`src/rtl/occupancy_scan_pkg.sv`:
```
// occupancy_scan_pkg
// Shared definitions for the occupancy scanner: FSM state encoding,
// comparison-mode encoding and width helper functions.
package occupancy_scan_pkg;

  // Scanner control states
  typedef enum logic [1:0] {
    IDLE  = 2'd0,
    SCAN  = 2'd1,
    DRAIN = 2'd2,
    DONE  = 2'd3
  } state_e;

  // Threshold comparison modes
  typedef enum logic {
    CMP_GT = 1'b0,
    CMP_LT = 1'b1
  } cmp_mode_e;

  // Ceiling log2 for positive integers (clog2_int(1) = 0)
  function automatic int clog2_int(input int value);
    int width;
    width = 0;
    while ((32'sd1 << width) < value) begin
      width = width + 32'sd1;
    end
    return width;
  endfunction

  // Width needed to hold a count from 0 to num_ch inclusive
  function automatic int cnt_width(input int num_ch);
    return clog2_int(num_ch + 32'sd1);
  endfunction

  // Width of a channel index; never narrower than one bit
  function automatic int idx_width(input int num_ch);
    return (num_ch > 32'sd1) ? clog2_int(num_ch) : 32'sd1;
  endfunction

endpackage

```
`src/rtl/occupancy_scan_rd_tag_pipe.sv`:
```
// rd_tag_pipe
// RD_LAT-deep shift register that travels alongside the memory read
// latency, so each returning data word arrives together with the channel
// index that requested it.
// Ports:
//   iclk      clock
//   irst      synchronous active-high clear (drops all in-flight tags)
//   in_valid  a read is being issued this cycle
//   in_idx    channel index of the issued read
//   out_valid tag emerging: mem_data belongs to out_idx this cycle
//   out_idx   channel index of the emerging tag
module rd_tag_pipe #(
  parameter int RD_LAT = 1,
  parameter int IDX_W  = 2
) (
  input  logic             iclk,
  input  logic             irst,
  input  logic             in_valid,
  input  logic [IDX_W-1:0] in_idx,
  output logic             out_valid,
  output logic [IDX_W-1:0] out_idx
);

  logic [RD_LAT-1:0] vld;
  logic [IDX_W-1:0]  tag [RD_LAT];

  // Shift the {valid, index} tags one stage per clock
  always_ff @(posedge iclk) begin
    if (irst) begin
      vld <= '0;
      for (int i = 0; i < RD_LAT; i++) begin
        tag[i] <= '0;
      end
    end else begin
      vld[0] <= in_valid;
      tag[0] <= in_idx;
      for (int i = 1; i < RD_LAT; i++) begin
        vld[i] <= vld[i-1];
        tag[i] <= tag[i-1];
      end
    end
  end

  assign out_valid = vld[RD_LAT-1];
  assign out_idx   = tag[RD_LAT-1];

endmodule

```
`src/rtl/occupancy_scan.sv`:
```
// occupancy_scan
// N-channel threshold scanner. A start pulse issues NUM_CH sequential reads
// at base_addr + i*stride over one shared synchronous memory port, compares
// every returned word against a latched threshold (greater-than or
// less-than, equality never hits) and reports hit mask, hit count and an
// all-hit flag together with a one-cycle done pulse.
// Ports:
//   iclk, irst          clock, synchronous active-high reset
//   start               request pulse, accepted only while idle
//   base_addr, stride   address of channel 0, per-channel increment
//   thresh, cmp_mode    threshold and comparison mode (0: >, 1: <)
//   mem_rd, mem_addr    read strobe and address
//   mem_data            read data, valid RD_LAT cycles after mem_rd
//   busy, done          scan in progress, one-cycle completion pulse
//   hit_mask, hit_count, all_hit   results, held between done pulses
module occupancy_scan
  import occupancy_scan_pkg::*;
#(
  parameter int NUM_CH = 4,
  parameter int ADDR_W = 10,
  parameter int DATA_W = 14,
  parameter int RD_LAT = 1,
  parameter int CNT_W  = cnt_width(NUM_CH)
) (
  input  logic              iclk,
  input  logic              irst,
  input  logic              start,
  input  logic [ADDR_W-1:0] base_addr,
  input  logic [ADDR_W-1:0] stride,
  input  logic [DATA_W-1:0] thresh,
  input  logic              cmp_mode,
  output logic              mem_rd,
  output logic [ADDR_W-1:0] mem_addr,
  input  logic [DATA_W-1:0] mem_data,
  output logic              busy,
  output logic              done,
  output logic [NUM_CH-1:0] hit_mask,
  output logic [CNT_W-1:0]  hit_count,
  output logic              all_hit
);

  localparam int IDX_W = idx_width(NUM_CH);
  localparam logic [IDX_W-1:0] LAST_IDX = IDX_W'(NUM_CH - 1);

  state_e            state;
  state_e            state_nxt;
  logic [IDX_W-1:0]  idx;
  logic [ADDR_W-1:0] stride_l;
  logic [DATA_W-1:0] thresh_l;
  cmp_mode_e         mode_l;
  logic [NUM_CH-1:0] work_mask;
  logic [NUM_CH-1:0] mask_nxt;
  logic [CNT_W-1:0]  pop;
  logic              tag_valid;
  logic [IDX_W-1:0]  tag_idx;
  logic              hit;
  logic              last_issue;

  rd_tag_pipe #(
    .RD_LAT (RD_LAT),
    .IDX_W  (IDX_W)
  ) u_rd_tag_pipe (
    .iclk      (iclk),
    .irst      (irst),
    .in_valid  (mem_rd),
    .in_idx    (idx),
    .out_valid (tag_valid),
    .out_idx   (tag_idx)
  );

  assign last_issue = (idx == LAST_IDX);

  // State register
  always_ff @(posedge iclk) begin
    if (irst) begin
      state <= IDLE;
    end else begin
      state <= state_nxt;
    end
  end

  // Next-state logic. DRAIN ends on the cycle the final channel's tag
  // emerges: that is the last entry in the pipe, so its data is folded
  // into the result while moving to DONE.
  always_comb begin
    state_nxt = state;
    case (state)
      IDLE: begin
        if (start) begin
          state_nxt = SCAN;
        end else begin
          state_nxt = IDLE;
        end
      end
      SCAN: begin
        if (last_issue) begin
          state_nxt = DRAIN;
        end else begin
          state_nxt = SCAN;
        end
      end
      DRAIN: begin
        if (tag_valid && (tag_idx == LAST_IDX)) begin
          state_nxt = DONE;
        end else begin
          state_nxt = DRAIN;
        end
      end
      DONE:    state_nxt = IDLE;
      default: state_nxt = IDLE;
    endcase
  end

  // Compare the returning word against the latched threshold
  always_comb begin
    hit = 1'b0;
    case (mode_l)
      CMP_GT:  hit = (mem_data > thresh_l);
      CMP_LT:  hit = (mem_data < thresh_l);
      default: hit = 1'b0;
    endcase
  end

  // Working mask including this cycle's returning channel, and its popcount
  always_comb begin
    mask_nxt = work_mask;
    pop      = '0;
    if (tag_valid && hit) begin
      mask_nxt[tag_idx] = 1'b1;
    end else begin
      mask_nxt = work_mask;
    end
    for (int i = 0; i < NUM_CH; i++) begin
      pop = pop + CNT_W'(mask_nxt[i]);
    end
  end

  // Datapath, request latches and registered outputs
  always_ff @(posedge iclk) begin
    if (irst) begin
      idx       <= '0;
      mem_addr  <= '0;
      stride_l  <= '0;
      thresh_l  <= '0;
      mode_l    <= CMP_GT;
      work_mask <= '0;
      mem_rd    <= 1'b0;
      busy      <= 1'b0;
      done      <= 1'b0;
      hit_mask  <= '0;
      hit_count <= '0;
      all_hit   <= 1'b0;
    end else begin
      mem_rd <= (state_nxt == SCAN);
      busy   <= (state_nxt == SCAN) || (state_nxt == DRAIN);
      done   <= (state_nxt == DONE);
      if ((state == IDLE) && start) begin
        idx       <= '0;
        mem_addr  <= base_addr;
        stride_l  <= stride;
        thresh_l  <= thresh;
        mode_l    <= cmp_mode_e'(cmp_mode);
        work_mask <= '0;
      end else begin
        // Running address adder; wraps modulo 2^ADDR_W by truncation
        if ((state == SCAN) && !last_issue) begin
          idx      <= idx + IDX_W'(1);
          mem_addr <= mem_addr + stride_l;
        end
        work_mask <= mask_nxt;
      end
      // Results land together with done and hold until the next scan ends
      if (state_nxt == DONE) begin
        hit_mask  <= mask_nxt;
        hit_count <= pop;
        all_hit   <= &mask_nxt;
      end
    end
  end

endmodule
```
`config.mk`:
```
export PLATFORM = asap7
export DESIGN_NAME = occupancy_scan
export DESIGN_NICKNAME = d
export VERILOG_FILES = /design/src/rtl/occupancy_scan_pkg.sv /design/src/rtl/occupancy_scan_rd_tag_pipe.sv /design/src/rtl/occupancy_scan.sv
export SDC_FILE = /design/constraint.sdc
export NUM_CORES = 1
export LEC_CHECK = 0
export BUFFER_PORTS_ARGS = -buffer_cell BUFx2_ASAP7_75t_R
export CORE_ASPECT_RATIO = 0.5
export CORE_MARGIN = 1
export CORE_UTILIZATION = 45
export CORNER = BC
export CTS_BUF_LIST = BUFx8_ASAP7_75t_R
export CTS_CLUSTER_DIAMETER = 10
export DETAILED_ROUTE_END_ITERATION = 12
export PLACE_DENSITY = 0.68
export SYNTH_ARGS = -nofsm -noshare
export SYNTH_HDL_FRONTEND = slang
export SYNTH_HIERARCHICAL = 1
export SYNTH_MINIMUM_KEEP_SIZE = 0
export SYNTH_SLANG_ARGS = --single-unit
```
`constraint.sdc`:
```
# times in ps, capacitances in fF
create_clock -name iclk -period 456 [get_ports iclk]
set_input_delay 68.4 -clock iclk [delete_from_list [all_inputs] [get_ports iclk]]
set_output_delay 68.4 -clock iclk [all_outputs]
set_load 1 [all_outputs]
```
==> results by group, run 1 <==
Clocking
  • Worst-path clk slew: 16 ps
  • Longest Clk Path Bufs: 2
  • Post-CTS Resized: 0
  • Clock Latency Late Sink: 39 ps
  • CTS Buf Count: 5
  • Root Driver: BUFx8
  • Cts hold-fix bufs: 0
  • Sink Count: 56
  • Postcts setup bufs: 0
  • CTS tree: built
  • H-tree depth: 2

Layout
  • Sequential Area: about 16 sq um
  • NumNets Final: 483
  • Share of layout cells above drive strength 1: 43.82%
  • Fill count: approximately 580
  • Area of the multi-input gates: 27.96 sq um
  • N_diodes: 0
  • Design Area, Final: 54.33 sq um
  • Layout area overhead: 12.03%

Timing
  • Final setup margin: approximately 110 ps
  • Hold Slack: 41.24 ps
  • Fin crit share: 76.20%
  • Hold Violations, Final: 0
  • Final Setup Violations: 0
  • Unrepaired setup endpoints after global routing: no
  • Setup TNS: 0 ps
  • Tmin final: 347.5 ps
  • Final Slew Violations: 0
  • Fmax: 2878 MHz
  • Worst slew pin tran: just over 200 ps
  • Rel. slew slack: 35.98%
  • Skew final: 3.011 ps

Floorplanning
  • Die W: about 17 microns
  • Chip height: 9.340 microns
  • IO Count: 73
  • Core ar.: 102.7 sq um
  • Initial core utilization: 47.20%
  • Die footprint: 155.8 sq um
  • # rows: 26

Logic synthesis
  • Synthesized Nets: 428
  • Async set or reset register ratio after synthesis: 0%
  • Syn Area/Cell: between 0.1 and 0.15 sq um
  • Cells after Synth: 373
  • #FFs+latches synth: 56
  • Synth cell types: 40
  • Most common flop cell mapped by yosys: DFFHQNx1
  • Synthesized area: roughly 48 sq um
  • Yosys warnings: 33
  • Seq/Total Area, Yosys: about 34%

Pwr
  • Sw frac: 29.03%
  • Sequential Power Share: 47.2%
  • P_leak: 34.38 nW
  • Total power draw: 0.0004676 W
  • Clock network power share: 27.3%
  • Comb power frac: 25.4%
  • Power Density: 8607 nW/um^2
  • Sw Pwr: 0.0001357 W
  • Worst IR Drop VDD: 0.002672 V
  • Int Pwr: 0.0003318 W

Place
  • RePlAce Congestion: 0.5425
  • DP Worst Slack: 71.68 ps
  • Post-DP HPWL: 650 microns
  • Buffers on Ports: 72
  • Placed cell areas: 53.10 sq um

Worst setup path
  • R2R depth: 12
  • Crit path max fanout: 4
  • Worst Setup End Kind: flip-flop
  • CP Class: flip-flop to flip-flop
  • Data arrival time of the critical path: 379 ps
  • Req. time, crit path: 488 ps
  • Crit start category: flip-flop

Drt
  • Vias per cell: 7.114
  • Vias: between 3,000 and 4,000
  • Antenna Nets Post-Route: 0
  • Wire length per cell: 1.825 microns
  • Drt pass-1 iters: 4
  • Post-Route WL: between 800 and 900 microns
  • Iter 0 DRT Violations: 77
  • # DRC: 0

Flow run
  • Max-cap violations: 0

Global route
  • Gr usage total: 6.902%
  • Vias in the first global route: 3,211
  • Grt ovf: 0
  • First-pass GRT wire length: 1.412 mm
  • Largest net degree at the start of global routing: 66

Outcome
  • Status: complete, no violations

Hold path
  • Worst hold path cell count: 1
  • Hold Path Class: flip-flop to flip-flop
flip-flops by register name (all words and copies together) (netlist names), 3 cells and up:
name,count
mem_addr,10
hit_mask,4
thresh_l,14
hit_count,3
stride_l,10
work_mask,4
power by group through the flow:
stage	clock (W)	sequential [W]	combinational, W
after floorplan	0	0.000219	0.000108
after global placement	0	0.000227	0.000119
after detailed placement	0	0.000227	0.000119
after CTS	0.000129	0.000221	0.000119
after global routing	0.000134	0.000222	0.000124
final	0.000128	0.000221	0.000119
layout make-up:
| cell class | instances | area share [%] |
|---|---|---|
| Multi-Input combinational cell | 248 | 51.48 |
| Sequential cell | 56 | 30.06 |
| Timing Repair Buffer | 73 | 9.823 |
| Inverter | 44 | 3.596 |
| Tap cell | 52 | 2.791 |
| Clock buffer | 6 | 1.932 |
| Clock inverter | 2 | 0.3221 |
stage by stage:
step,cells,utilization (%)
6_report,481,52.88
5_1_grt,481,52.88
3_5_place_dp,473,51.69
4_1_cts,481,52.88
2_1_floorplan,373,-
3_3_place_gp,473,51.69
routing by layer:
| layer | up-vias | routed length [microns] | track usage [%] |
|---|---|---|---|
| M7 | - | 0 | 0 |
| M6 | 0 | 0 | 0 |
| M5 | 0 | 50 | 2.879 |
| M4 | 50 | 68 | 2.849 |
| M3 | 152 | 382 | 12.35 |
| M2 | 1815 | 376 | 15.78 |
| M1 | 1405 | - | - |
cells in the final DEF (no fill, tap or decap), types with 3 or more instances in the layout:
| master | count |
|---|---|
| AND2x4 | 3 |
| INVx1 | 43 |
| NAND2x1 | 35 |
| AND4x1 | 3 |
| DFFHQNx1 | 56 |
| AO31x2 | 3 |
| OAI21x1 | 3 |
| FAx1 | 3 |
| AOI21x1 | 5 |
| OA22x2 | 3 |
| AOI211x1 | 5 |
| NOR2x1 | 11 |
| MAJx2 | 7 |
| OA211x2 | 42 |
| BUFx8 | 6 |
| AND3x1 | 13 |
| OR4x1 | 5 |
| OR2x2 | 9 |
| OA21x2 | 12 |
| BUFx2 | 72 |
| XOR2x1 | 5 |
| XNOR2x2 | 6 |
| AO21x1 | 20 |
| OR3x1 | 12 |
| AND5x1 | 6 |
| XOR2x2 | 5 |
| AND2x2 | 11 |
| AO221x1 | 8 |
cell usage after synthesis, types with 9 or more instances:
cell type   n  area, sq um
INVx1      43        1.881
OR3x1      13        1.137
AND3x1     13        1.137
OR2x2       9       0.7873
OA21x2     12        1.225
DFFHQNx1   56        16.33
AO21x1     20        1.750
AND2x2     11       0.9623
NAND2x1    35        3.062
NOR2x1     11       0.9623
BUFx2      19        1.385
OA211x2    42        4.899
path summary, 6_finish.rpt:
path	from	endpoint	slack [ps]
max reg2reg	thresh_l[5]	hit_count[0]	109
max	thresh_l[5]	hit_count[0]	109
min	hit_mask[2]	hit_mask[2]	41
min reg2reg	hit_mask[2]	hit_mask[2]	41
critical path, cell delays in order (launching register included):
cell	delay (ps)
DFFHQNx1	49
XOR2x1	21
OA211x2	30
AO221x1	21
AO221x1	25
AND3x2	17
OA211x2	27
AOI21x1	14
FAx1	60
XNOR2x2	30
AND3x1	18
AO21x1	12
AND2x2	14
kinds of logic (layout without fill, tap and decap cells):
kind of cell,after synthesis,in the layout,share of synthesized area [%]
and+or+nand+nor,112,112,21.50
AOI/OAI and AO/OA,110,110,27.54
buffers and inverters,69,125,8.689
DFF,56,56,33.67
xor gates and xnor gates,16,16,5.442
adders and majority gates,10,10,3.157
(Power assumes the default switching activity.)
==> run 2: changes to the inputs <==
--- a/config.mk
+++ b/config.mk
@@ -13,7 +13,7 @@
 export CTS_BUF_LIST = BUFx8_ASAP7_75t_R
 export CTS_CLUSTER_DIAMETER = 10
 export DETAILED_ROUTE_END_ITERATION = 12
-export PLACE_DENSITY = 0.68
+export PLACE_DENSITY = 0.71
 export SYNTH_ARGS = -nofsm -noshare
 export SYNTH_HDL_FRONTEND = slang
 export SYNTH_HIERARCHICAL = 1
==> constraint.sdc (replaced) <==
# times in ps, capacitances in fF
create_clock -name iclk -period 310 [get_ports iclk]
set_input_delay 46.5 -clock iclk [delete_from_list [all_inputs] [get_ports iclk]]
set_output_delay 46.5 -clock iclk [all_outputs]
set_load 1 [all_outputs]
==> run 2 against run 1 <==
The run now ends with negative setup slack unresolved. Global-route usage grew 0.57 points. Power rose by 49%. Die area stayed put. Register-to-register slack got worse by 120 ps. Maximum frequency up 8.3%. Core utilization increased by 2.9 points. Clock power is 38% higher. Combinational power grew 67%. Clock-buffer cell count is 1 lower. Clock skew decreased by 0.41 ps. Largest power group unchanged. Highest routed layer unchanged.
==> results by group, run 2 (synthesis results as in run 1) <==
Drt
  • Drt pass-1 iters: 4 (unchanged)
  • Antenna Nets Post-Route: 0 (unchanged)
  • Vias: 3,680 (was 3,422)
  • DR WL M3: 426 microns (was 382 microns)
  • Wire length per cell: 1.831 microns (was 1.825 microns)
  • # DRC: 0 (unchanged)
  • Vias per cell: 7.132 (was 7.114)
  • Post-Route WL: 945 microns (was 878 microns)
  • Post-route M2 wirelength: 397 microns (was 376 microns)
  • Iter 0 DRT Violations: 80 (was 77)
  • M4 wire len: 70 microns (was 68 microns)

Layout
  • Layout area overhead: 18.16% (was 12.03%)
  • Biggest regs: thresh_l x14, mem_addr x10, stride_l x10 (unchanged)
  • Finished Layout Cells: 516 (was 481)
  • Fill count: 562 (was 576)
  • Highest-count cells in the layout ignoring fill and taps: BUFx2 (72), DFFHQNx1 (55), INVx1 (43), OA211x2 (42), BUFx3 (36) (was BUFx2 (72), DFFHQNx1 (56), INVx1 (43), OA211x2 (42), NAND2x1 (35))
  • Sequential Area: 16.34 sq um (was 16.33 sq um)
  • Biggest register: thresh_l (unchanged)
  • Largest register FFs: 14 (unchanged)
  • Share of layout cells above drive strength 1: 48.28% (was 43.82%)
  • N_diodes: 0 (unchanged)
  • Area of the multi-input gates: 27.96 sq um (unchanged)
  • Most common cell after layout, fill and taps aside: BUFx2 (unchanged)
  • NumNets Final: 518 (was 483)

Worst setup path
  • Crit path max fanout: 4 (unchanged)
  • Worst Setup End Kind: flip-flop (unchanged)
  • Crit start category: flip-flop (unchanged)
  • FF-to-FF Start: thresh_l[12] (was thresh_l[5])
  • Data arrival time of the critical path: 353 ps (was 379 ps)
  • CP Class: flip-flop to flip-flop (unchanged)
  • Crit path from: thresh_l[12] (was thresh_l[5])
  • Req. time, crit path: 342 ps (was 488 ps)

Timing
  • Tmin final: 320.9 ps (was 347.5 ps)
  • Skew final: 2.603 ps (was 3.011 ps)
  • Final Setup Violations: 3 (was 0)
  • Rel. slew slack: 69.68% (was 35.98%)
  • Hold Violations, Final: 0 (unchanged)
  • Worst slew pin tran: 97.03 ps (was 204.9 ps)
  • Fmax: 3116 MHz (was 2878 MHz)
  • Unrepaired setup endpoints after global routing: yes (was no)
  • Final Slew Violations: 0 (unchanged)
  • Fin crit share: 103.5% (was 76.20%)
  • Hold Slack: 25.72 ps (was 41.24 ps)
  • Final setup margin: -10.92 ps (was 108.5 ps)

Pwr
  • P_leak: 37.62 nW (was 34.38 nW)
  • Power Density: 12,120 nW/um^2 (was 8607 nW/um^2)
  • Worst IR Drop VDD: 0.004055 V (was 0.002672 V)

Clocking
  • Worst-path clk slew: 17 ps (was 16 ps)
  • Sink Count: 56 (unchanged)
  • H-tree depth: 2 (unchanged)
  • Root Driver: BUFx8 (unchanged)
  • Clock Latency Late Sink: 39 ps (about the same)
  • CTS Buf Count: 5 (unchanged)
  • Longest Clk Path Bufs: 2 (unchanged)
  • CTS tree: built (unchanged)

Floorplanning
  • IO Count: 73 (unchanged)
  • Chip height: 9.340 microns (unchanged)
  • Die W: 16.68 microns (unchanged)
  • # rows: 26 (unchanged)
  • Core ar.: 102.7 sq um (unchanged)
  • Die footprint: 155.8 sq um (unchanged)
  • Initial core utilization: 47.20% (unchanged)

Place
  • Placed cells: 505 (was 473)
  • Buffers on Ports: 72 (unchanged)
  • RePlAce Congestion: 0.5610 (was 0.5425)
  • Post-DP HPWL: 705.7 microns (was 650 microns)

Global route
  • Vias in the first global route: 3,452 (was 3,211)
  • First-pass GRT wire length: 1.534 mm (was 1.412 mm)
  • Grt ovf: 0 (unchanged)
  • Largest net degree at the start of global routing: 33 (was 66)
  • Gr usage total: 7.469% (was 6.902%)

Outcome
  • Status: finished, violations left (was complete, no violations)
  • Violated checks: negative setup slack

Flow run
  • Max-cap violations: 0 (unchanged)

Hold path
  • Hold Startpoint: thresh[2] (was hit_mask[2])
  • Hold Path Class: input port to flip-flop (was flip-flop to flip-flop)
[run 2: changes by cell type in the layout (fill, tap and decap cells not counted), sizes merged]
cell  delta
BUF     +34
INV      +1
[run 2: layout make-up]
| cell class | instances | share of cell area, % |
|---|---|---|
| clock buffer | 5 | 1.527 |
| clock inverter | 3 | 0.4071 |
| inverter | 44 | 3.435 |
| multi-input combinational | 248 | 48.80 |
| sequential | 56 | 28.52 |
| tap | 52 | 2.646 |
| timing repair buffer | 108 | 14.66 |
[run 2: power by group]
| group | switching [W] | internal (W) | leakage [nW] |
|---|---|---|---|
| logic | 0.0000860 | 0.000113 | 27.6 |
| registers | 0.0000234 | 0.000296 | 9.11 |
| clock network | 0.0000973 | 0.0000791 | 0.924 |
[run 2: metrics by stage]
stage / setup WS, ps / setup TNS (ps) / power (W) / cell area (sq um) / util [%]
finish: -10.92 / -22.43 / 0.0006945 / 57.30 / 55.78
detailed placement: -41.22 / -113.9 / 0.0005242 / 55.91 / 54.43
global route: -21.19 / -53.94 / 0.0007137 / 57.30 / 55.78
global placement: -38.68 / -106.0 / 0.0005233 / 55.91 / 54.43
floorplan: -24.57 / -55.21 / 0.0004810 / 48.51 / -
CTS: -10.29 / -19.63 / 0.0006970 / 57.21 / 55.69
[run 2: worst paths after layout]
path	to	slack [ps]	cells after the start
max	hit_count[0]	-11	13
min	thresh_l[2]	26	2
max reg2reg	hit_count[0]	-11	13
min reg2reg	hit_mask[2]	43	1
[run 2: critical path, cell delays in order, from the launching register on]
cell	delay, ps
DFFHQNx1	46
XOR2x1	18
OA211x2	24
AND4x1	24
AO221x1	23
AND3x2	24
OA211x2	24
AOI21x1	11
FAx1	37
BUFx3	19
XNOR2x2	20
AND3x1	17
AO21x1	11
AND2x2	14
[run 2: per-layer routing]
| metal | part of all wire (%) | vias up | track usage (%) |
|---|---|---|---|
| M4 | 7.4 | 54 | 2.624 |
| M6 | 0 | 0 | 0 |
| M2 | 42 | 1959 | 17.33 |
| M5 | 5.4 | 0 | 2.853 |
| M7 | 0 | - | 0 |
| M1 | - | 1477 | - |
| M3 | 45 | 190 | 13.71 |
[run 2: repair_timing]
action / in CTS / in global routing
setup endpoints to repair: 3 / 3
gates resized for setup: 1 / 0
gates cloned: 0 / 0
setup buffers: 2 / 1
pin swaps: 11 / 4
hold buffers: 0 / 0
==> run 3: changes to the inputs <==
--- a/config.mk
+++ b/config.mk
@@ -13,7 +13,7 @@
 export CTS_BUF_LIST = BUFx8_ASAP7_75t_R
 export CTS_CLUSTER_DIAMETER = 10
 export DETAILED_ROUTE_END_ITERATION = 12
-export PLACE_DENSITY = 0.71
+export PLACE_DENSITY = 0.79
 export SYNTH_ARGS = -nofsm -noshare
 export SYNTH_HDL_FRONTEND = slang
 export SYNTH_HIERARCHICAL = 1
==> run 3 against run 2 <==
The flow still finishes with violations (negative setup slack). Power shrank 0.78%. Global-route usage is essentially flat. Critical path type unchanged. First-iteration DRC count grew 76%.
==> results by group, run 3 (synthesis results as in run 1) <==
Outcome
  • Status: finished, violations left (unchanged)
  • Violated checks: negative setup slack (unchanged)

Drt
  • # DRC: 0 (unchanged)
  • Post-Route WL: 944 microns (was 945 microns)
  • Vias: 3,745 (was 3,680)
  • DR top layer: M5 (unchanged)
  • Iter 0 DRT Violations: 141 (was 80)
  • M4 wire len: 79 microns (was 70 microns)
  • Antenna Nets Post-Route: 0 (unchanged)
  • Vias per cell: 7.230 (was 7.132)
  • Wire length per cell: 1.822 microns (was 1.831 microns)
  • DR WL M3: 446 microns (was 426 microns)
  • Drt pass-1 iters: 4 (unchanged)
  • Post-route M2 wirelength: 360 microns (was 397 microns)

Layout
  • Highest-count cells in the layout ignoring fill and taps: BUFx2 (72), DFFHQNx1 (55), INVx1 (43), OA211x2 (42), BUFx3 (37) (was BUFx2 (72), DFFHQNx1 (55), INVx1 (43), OA211x2 (42), BUFx3 (36))
  • Area of the multi-input gates: 27.96 sq um (unchanged)
  • Finished Layout Cells: 518 (was 516)
  • Most common cell after layout, fill and taps aside: BUFx2 (unchanged)
  • NumNets Final: 520 (was 518)
  • Sequential Area: 16.34 sq um (unchanged)
  • Layout area overhead: 18.52% (was 18.16%)
  • Biggest register: thresh_l (unchanged)
  • Fill count: 560 (was 562)
  • Biggest regs: thresh_l x14, mem_addr x10, stride_l x10 (unchanged)
  • Final Core Density: 55.95% (was 55.78%)
  • N_diodes: 0 (unchanged)
  • Largest register FFs: 14 (unchanged)
  • Share of layout cells above drive strength 1: 48.50% (was 48.28%)

Clocking
  • Cts hold-fix bufs: 0 (unchanged)
  • CTS tree: built (unchanged)
  • Longest Clk Path Bufs: 2 (unchanged)
  • Worst-path clk slew: 16 ps (was 17 ps)
  • CTS Buf Count: 5 (unchanged)
  • H-tree depth: 2 (unchanged)
  • Clock Latency Late Sink: 39 ps (about the same)
  • Sink Count: 56 (unchanged)
  • Root Driver: BUFx8 (unchanged)

Pwr
  • Power Density: 11,990 nW/um^2 (was 12,120 nW/um^2)
  • Worst IR Drop VDD: 0.003900 V (was 0.004055 V)
  • P_leak: 37.81 nW (was 37.62 nW)

Place
  • RePlAce Congestion: 0.5645 (was 0.5610)
  • Post-DP HPWL: 703.3 microns (was 705.7 microns)
  • Placed cells: 506 (was 505)
  • Buffers on Ports: 72 (unchanged)

Global route
  • Gr usage total: 7.421% (was 7.469%)
  • First-pass GRT wire length: 1.536 mm (was 1.534 mm)
  • Grt ovf: 0 (unchanged)
  • Vias in the first global route: 3,527 (was 3,452)
  • Largest net degree at the start of global routing: 51 (was 33)

Flow run
  • Max-cap violations: 0 (unchanged)

Worst setup path
  • Data arrival time of the critical path: 352 ps (was 353 ps)
  • Crit path max fanout: 3 (was 4)
  • Worst Setup End Kind: flip-flop (unchanged)
  • Req. time, crit path: 341 ps (was 342 ps)
  • CP Class: flip-flop to flip-flop (unchanged)
  • Crit start category: flip-flop (unchanged)

Floorplanning
  • # rows: 26 (unchanged)
  • Initial core utilization: 47.20% (unchanged)
  • Core ar.: 102.7 sq um (unchanged)
  • IO Count: 73 (unchanged)
  • Chip height: 9.340 microns (unchanged)
  • Die footprint: 155.8 sq um (unchanged)
  • Die W: 16.68 microns (unchanged)

Timing
  • Final Slew Violations: 0 (unchanged)
  • Final setup margin: -11.24 ps (was -10.92 ps)
  • Tmin final: 321.2 ps (was 320.9 ps)
  • Fmax: 3113 MHz (was 3116 MHz)
  • Final Setup Violations: 3 (unchanged)
  • Unrepaired setup endpoints after global routing: yes (unchanged)
  • Skew final: 2.742 ps (was 2.603 ps)
  • Fin crit share: 103.6% (was 103.5%)
  • Rel. slew slack: 70.32% (was 69.68%)
  • Hold Violations, Final: 0 (unchanged)
  • Worst slew pin tran: 94.97 ps (was 97.03 ps)
  • Setup TNS: -22.90 ps (was -22.43 ps)

Hold path
  • Hold Path Class: input port to flip-flop (unchanged)
run 3: final cells by class:
| class | instances | share of cell area [%] |
|---|---|---|
| repair buffers | 110 | 15.02 |
| inverters | 44 | 3.425 |
| multi-input cells | 248 | 48.66 |
| clock buffers | 5 | 1.522 |
| well taps | 52 | 2.638 |
| flip-flops and latches | 56 | 28.44 |
| clock inverters | 3 | 0.3044 |
run 3: routing by layer:
metal / GRT usage [%] / vias up
M1: - / 1482
M2: 16.38 / 1984
M3: 14.21 / 213
M4: 2.374 / 66
M5: 3.256 / 0
M6: 0 / 0
M7: 0 / -
run 3: path summary, 6_finish.rpt:
path                                   start            to  slack (ps)  cells after the start
worst min register to register   hit_mask[2]   hit_mask[2]          42                      1
worst min-delay path               thresh[2]   thresh_l[2]          27                      2
worst max register to register  thresh_l[12]  hit_count[0]         -11                     13
worst max-delay path            thresh_l[12]  hit_count[0]         -11                     13
run 3: through the flow:
stage          area [sq um]  setup slack, ps  hold slack, ps   power, W
2_1_floorplan         48.51           -24.57           39.10  0.0004810
3_3_place_gp          56.06           -45.08           40.82  0.0005228
3_5_place_dp          56.06           -48.68           41.69  0.0005245
4_1_cts               57.39           -11.38           26.64  0.0006897
5_1_grt               57.47           -19.76           25.87  0.0007075
6_report              57.47           -11.24           26.87  0.0006890
run 3: critical path, cell delays in order, from the launching register on:
cell and delay [ps]:
DFFHQNx1 47, XOR2x1 18, OA211x2 23, AND4x1 25, AO221x1 23, AND3x2 24, OA211x2 23, NOR2x1 12
FAx1 37, BUFx3 19, XNOR2x2 20, AND3x1 17, AO21x1 11, AND2x2 14
run 3: repair_timing:
action | CTS | global route
setup buffers | 3 | 1
pin swaps | 11 | 1
endpoints found under the setup margin | 3 | 3
resized for setup | 1 | 0
run 3: where the power goes:
group          switching (W)  internal, W  leakage, nW  total (W)
registers          0.0000239     0.000296         9.11   0.000320
clock network      0.0000924    0.0000772        0.859   0.000170
logic              0.0000856     0.000114         27.8   0.000199
total               0.000202     0.000487         37.8   0.000689
